`config.mk`:
```
export PLATFORM = asap7
export DESIGN_NAME = enc_evt_fifo
export DESIGN_NICKNAME = d
export VERILOG_FILES = /design/src/rtl/enc_evt_fifo.sv
export SDC_FILE = /design/constraint.sdc
export NUM_CORES = 1
export LEC_CHECK = 0
export BUFFER_PORTS_ARGS = -buffer_cell BUFx2_ASAP7_75t_R
export CORE_MARGIN = 1.5
export CORE_UTILIZATION = 50
export CORNER = WC
export CTS_CLUSTER_DIAMETER = 50
export DETAILED_ROUTE_END_ITERATION = 6
export GPL_ROUTABILITY_DRIVEN = 0
export HOLD_SLACK_MARGIN = 12.0
export PLACE_DENSITY_LB_ADDON = 0.25
export SLEW_MARGIN = 20
export SYNTH_ARGS = -nofsm -noshare
export SYNTH_HDL_FRONTEND = slang
export SYNTH_SLANG_ARGS = --single-unit
```
`constraint.sdc`:
```
# times in ps, capacitances in fF
create_clock -name clk -period 450 [get_ports clk]
set_input_delay 0 -clock clk [delete_from_list [all_inputs] [get_ports clk]]
set_output_delay 0 -clock clk [all_outputs]
set_load 0.5 [all_outputs]
```
`src/rtl/enc_evt_fifo.sv`:
```
// enc_evt_fifo: turns the output of an 8-to-3 priority encoder into a queue of events.
// An event is a new code: valid rises, or the code changes while valid stays high.
// Each event is pushed into a first-word-fall-through FIFO of DEPTH entries.
//
// Ports:
//   clk      in   rising-edge clock
//   rst      in   synchronous active-high reset
//   Y        in   [2:0] encoded index, meaningful only when valid=1
//   valid    in   encoder valid
//   rd_en    in   consumer pop request; ignored while the queue is empty
//   dout     out  [2:0] head-of-queue code, 3'b000 while empty
//   dout_vld out  queue non-empty
//   full     out  count == DEPTH
//   count    out  [CW-1:0] occupancy, 0..DEPTH
//   ovf      out  sticky flag, set when an event is dropped; cleared only by reset
//   drop_cnt out  [7:0] saturating count of dropped events
//                 (present only when ENC_EVT_DROP_CNT_EN is defined)
//
// Optional feature macro: ENC_EVT_DROP_CNT_EN

module enc_evt_fifo #(
  parameter int unsigned DEPTH = 4,
  parameter int unsigned CW    = $clog2(DEPTH) + 1
) (
  input  logic          clk,
  input  logic          rst,
  input  logic [2:0]    Y,
  input  logic          valid,
  input  logic          rd_en,
  output logic [2:0]    dout,
  output logic          dout_vld,
  output logic          full,
  output logic [CW-1:0] count,
`ifdef ENC_EVT_DROP_CNT_EN
  output logic [7:0]    drop_cnt,
`endif
  output logic          ovf
);

  localparam int unsigned PW = $clog2(DEPTH);

  logic          r_prev_valid;
  logic [2:0]    r_prev_y;
  logic [2:0]    r_mem [DEPTH];
  logic [PW-1:0] r_wptr;
  logic [PW-1:0] r_rptr;
  logic [CW-1:0] r_count;
  logic          r_ovf;

  logic          w_evt;
  logic          w_empty;
  logic          w_full;
  logic          w_pop;
  logic          w_push;
  logic          w_drop;
  logic [PW-1:0] w_wptr_nxt;
  logic [PW-1:0] w_rptr_nxt;

  // A code held steady produces exactly one event.
  assign w_evt   = valid && (!r_prev_valid || (Y != r_prev_y));
  assign w_empty = (r_count == '0);
  assign w_full  = (r_count == CW'(DEPTH));
  assign w_pop   = rd_en && !w_empty;
  // A simultaneous pop frees the slot, so a push into a full queue still lands.
  assign w_push  = w_evt && (!w_full || w_pop);
  assign w_drop  = w_evt && w_full && !w_pop;

  assign w_wptr_nxt = (r_wptr == PW'(DEPTH - 1)) ? '0 : r_wptr + 1'b1;
  assign w_rptr_nxt = (r_rptr == PW'(DEPTH - 1)) ? '0 : r_rptr + 1'b1;

  always_ff @(posedge clk) begin
    if (rst) begin
      r_prev_valid <= 1'b0;
      r_prev_y     <= 3'b000;
      r_wptr       <= '0;
      r_rptr       <= '0;
      r_count      <= '0;
      r_ovf        <= 1'b0;
    end else begin
      r_prev_valid <= valid;
      r_prev_y     <= Y;
      if (w_push) r_wptr <= w_wptr_nxt;
      if (w_pop)  r_rptr <= w_rptr_nxt;
      r_count <= r_count + CW'(w_push) - CW'(w_pop);
      if (w_drop) r_ovf <= 1'b1;
    end
  end

  // Storage needs no reset; validity is tracked by the count.
  always_ff @(posedge clk) begin
    if (!rst && w_push) r_mem[r_wptr] <= Y;
  end

`ifdef ENC_EVT_DROP_CNT_EN
  logic [7:0] r_drop_cnt;

  always_ff @(posedge clk) begin
    if (rst) begin
      r_drop_cnt <= 8'd0;
    end else if (w_drop && (r_drop_cnt != 8'hFF)) begin
      r_drop_cnt <= r_drop_cnt + 8'd1;
    end
  end

  assign drop_cnt = r_drop_cnt;
`endif

  assign dout     = w_empty ? 3'b000 : r_mem[r_rptr];
  assign dout_vld = !w_empty;
  assign full     = w_full;
  assign count    = r_count;
  assign ovf      = r_ovf;

endmodule

```
==> impl_metrics.csv <==
group,metric,value,unit
pwr,power_leakage,276.4,nW
routing,m2_length,135,µm
global_routing,grt_use_m2,10.99,%
sta,max_slew_margin,48.73,%
worst_hold_path,hold_path.class,"in2reg",
clocking,cts.htree.levels,1,
sta,period_share,106.1,%
global_routing,grt_pass1_wl,634,µm
synth,yosysWarnings,1,
global_routing,top_usage_layer,"M3",
sta,fmax,2094,MHz
floorplan,core,40.58,µm²
clocking,cts_made_buffers,3,
routing,wl_m3,206,µm
place,dpl_cell_area,23.65,µm²
setup_path,critPathLaunchType,"register",
synth,yosysSeqAreaShare,35.02,%
synth,ys_types,32,
sta,drv_slew,0,
floorplan,die_h,9.580,µm
floorplan,ioPinCount,16,
pwr,vdd_drop_max,2350,µV
global_routing,gr-total-overflow,0,
synth,synth_nets,171,
setup_path,timing.rr.start,"r_prev_y[2]$_SDFF_PP0_",
synth,syn_area_per_cell,0.1328,µm²
setup_path,r2r_setup_slack,-28,ps
global_routing,grt_start_max_net_pins,17,
final_layout,final_nets,199,
clocking,cts_tree,"built",
clocking,clkSlewWorstSetupHoldPaths,66,ps
setup_path,required,506,ps
run_status,violations,"negative setup slack",
global_routing,first_global_vias,1431,
pwr,power_per_cell_area,8524,nW/µm²
routing,num_vias,1460,
clocking,post-cts-setup-buffers,0,
sta,rsz0062_at_grt,"true",
routing,wirelength,386,µm
floorplan,start_util,53.36,%
clocking,clk_latency,75,ps
sta,setup_viol,1,
final_layout,diodes,0,
floorplan,die_w,9.580,µm
sta,fin_setup_tns,-27.65,ps
floorplan,dieArea,91.78,µm²
final_layout,register_area,7.582,µm²
setup_path,critPathCaptureType,"register",
run,cap_violations,0,
clocking,clock_sinks,26,
final_layout,fin_util,60.62,%
synth,synth_area,21.65,µm²
worst_hold_path,whs_endpoint,"r_mem[3][1]$_DFFE_PP_",
setup_path,path_class,"reg2reg",
run_status,status,"complete, but fails checks",
routing,ant_nets,0,
worst_hold_path,hold_path_depth,4,
place,pre_cts_ws,-19.88,ps
setup_path,reg2reg_depth,8,
routing,wl_m4,34,µm
global_routing,grtUsageTotal,5.409,%
routing,route.detailed.drc,0,
final_layout,multiInputGateArea,11.78,µm²
final_layout,fillers,236,
sta,timing.final.ws_setup,-27.65,ps
sta,finalHoldViolations,0,
routing,post_drt_wl_per_cell,1.643,µm
sta,finClkSkew,7.349,ps
final_layout,drive_gt1_share,53.97,%
global_routing,grt_use_m4,1.676,%
final_layout,fin_area,24.60,µm²
worst_hold_path,holdCritStartpoint,"Y[1]",
clocking,clockRootBuffer,"BUFx2",
global_routing,grtUsagem3,12.05,%
routing,drt-initial-drc-count,50,
sta,worst_pin_slew,164.1,ps
synth,ys_ff_latch,26,
final_layout,area_delta_synth_final,13.60,%
setup_path,cp_max_fo,3,
routing,firstDrtPassIters,3,
place,io_buffers,15,
place,post-dp-hpwl,292.1,µm
setup_path,reg2reg_to,"count[2]$_SDFF_PP0_",
sta,hold_ws,12.30,ps
setup_path,cp.arrival,534,ps
clocking,cts_max_path_buffers,2,
sta,min_period,477.7,ps
routing,vias_per_cell,6.213,
floorplan,core.rowCount,23,
synth,synthCells,163,
## flip-flops by register name, indices dropped and copies added (netlist names), named ones only
signal / flops
r_prev_y: 3
count: 3
ovf: 1
r_wptr: 2
r_mem: 12
r_rptr: 2
r_prev_valid: 1
## critical path, cell delays in order (launching register included)
cell and delay, ps:
DFFHQNx1 104, XNOR2x1 39, OR4x2 76, AND3x1 32, OA21x2 39, FAx1 36, XNOR2x2 64, XNOR2x2 42
AND2x2 28
## cells in the final DEF (no fill, tap or decap), drive strengths merged
| master | Yosys | layout |
|---|---|---|
| BUF | 12 | 38 |
| DFFHQN | 26 | 26 |
| INV | 25 | 25 |
| OA21 | 16 | 16 |
| NAND2 | 10 | 10 |
| AND2 | 9 | 9 |
| OR5 | 9 | 9 |
| AND4 | 8 | 8 |
| XNOR2 | 7 | 7 |
| OA211 | 6 | 6 |
| AND3 | 6 | 6 |
| OR3 | 6 | 6 |
| AND5 | 4 | 4 |
| AO21 | 4 | 4 |
| NOR2 | 3 | 3 |
| XOR2 | 3 | 3 |
| NAND3 | 2 | 2 |
| OA31 | 2 | 2 |
| OR4 | 1 | 1 |
| AO31 | 1 | 1 |
| NOR3 | 1 | 1 |
| OA22 | 1 | 1 |
| FA | 1 | 1 |
## synth_stat cells
cell type	n	area share, %
OA211x2	6	3.2
OR3x2	2	0.94
FAx1	1	0.94
XNOR2x2	4	3.0
OA21x2	16	7.5
XOR2x2	3	2.2
AND4x2	3	1.6
BUFx6f	3	2.0
NOR3x1	1	0.74
AO21x1	1	0.40
XNOR2x1	3	2.4
OA31x2	2	2.0
OR3x1	4	1.6
AND2x2	9	3.6
OA22x2	1	0.67
AND4x1	5	2.4
DFFHQNx1	26	35
BUFx4f	1	0.54
INVx3	1	0.34
AND5x1	4	2.2
NAND2x1	10	4.0
BUFx3	2	0.81
INVx1	24	4.8
AND3x1	5	2.0
OR4x2	1	0.54
AND3x2	1	0.47
AO21x2	3	1.4
AO31x2	1	1.1
NAND3x2	2	2.7
OR5x2	9	5.5
NOR2x1	3	1.2
BUFx2	6	2.0
## cell families (layout without fill, tap and decap cells)
| logic type | count (synthesis) | after routing | share of synthesized area [%] |
|---|---|---|---|
| simple gates | 59 | 59 | 29.49 |
| buf+inv | 37 | 63 | 10.57 |
| compound gates | 30 | 30 | 16.36 |
| flops | 26 | 26 | 35.02 |
| xor+xnor | 10 | 10 | 7.609 |
| fa+ha+maj | 1 | 1 | 0.9428 |
## routing by layer
metal,up-vias,part of all wire (%)
M1,607,-
M2,780,35
M3,61,53
M4,12,8.8
M5,0,2.6
M6,0,0
M7,-,0
## worst max-delay path by stage
| stage | slack [ps] | end | cells after the start | start |
|---|---|---|---|---|
| final | -28 | count[2]$_SDFF_PP0_ | 8 | r_prev_y[2]$_SDFF_PP0_ |
| after global placement | -9 | count[2]$_SDFF_PP0_ | 8 | r_prev_y[0]$_SDFF_PP0_ |
| after detailed placement | -20 | count[2]$_SDFF_PP0_ | 9 | r_prev_y[0]$_SDFF_PP0_ |
| after CTS | -28 | count[2]$_SDFF_PP0_ | 9 | r_prev_y[2]$_SDFF_PP0_ |
| after global routing | -39 | count[2]$_SDFF_PP0_ | 8 | r_prev_y[2]$_SDFF_PP0_ |
| after floorplan | -51 | count[2]$_SDFF_PP0_ | 9 | r_prev_y[0]$_SDFF_PP0_ |
## through the flow
| step | instances | total power, mW |
|---|---|---|
| floorplan | 163 | 0.1720 |
| global placement | 222 | 0.1887 |
| detailed placement | 222 | 0.1907 |
| CTS | 234 | 0.2106 |
| global route | 235 | 0.2174 |
| finish | 235 | 0.2097 |
## power by group
| group | internal, mW | total, mW | switching, mW |
|---|---|---|---|
| sequential | 0.0819 | 0.0932 | 0.0112 |
| combinational | 0.0569 | 0.0956 | 0.0385 |
| clock | 0.00543 | 0.0209 | 0.0155 |
| total | 0.144 | 0.210 | 0.0651 |
## timing repair
item / in CTS / in global routing
hold buffers: 9 / 1
resized for setup: 0 / 0
hold endpoints to repair: 7 / 1
setup endpoints to repair: 1 / 1
## cell type report
class / count / area share (%)
Clock buffer: 3 / 0.8892
Inverter: 25 / 4.564
Multi-Input combinational cell: 100 / 47.90
Sequential cell: 26 / 30.82
Tap cell: 46 / 5.453
Timing Repair Buffer: 35 / 10.37
Note: power is estimated with default switching activity, not from simulation.
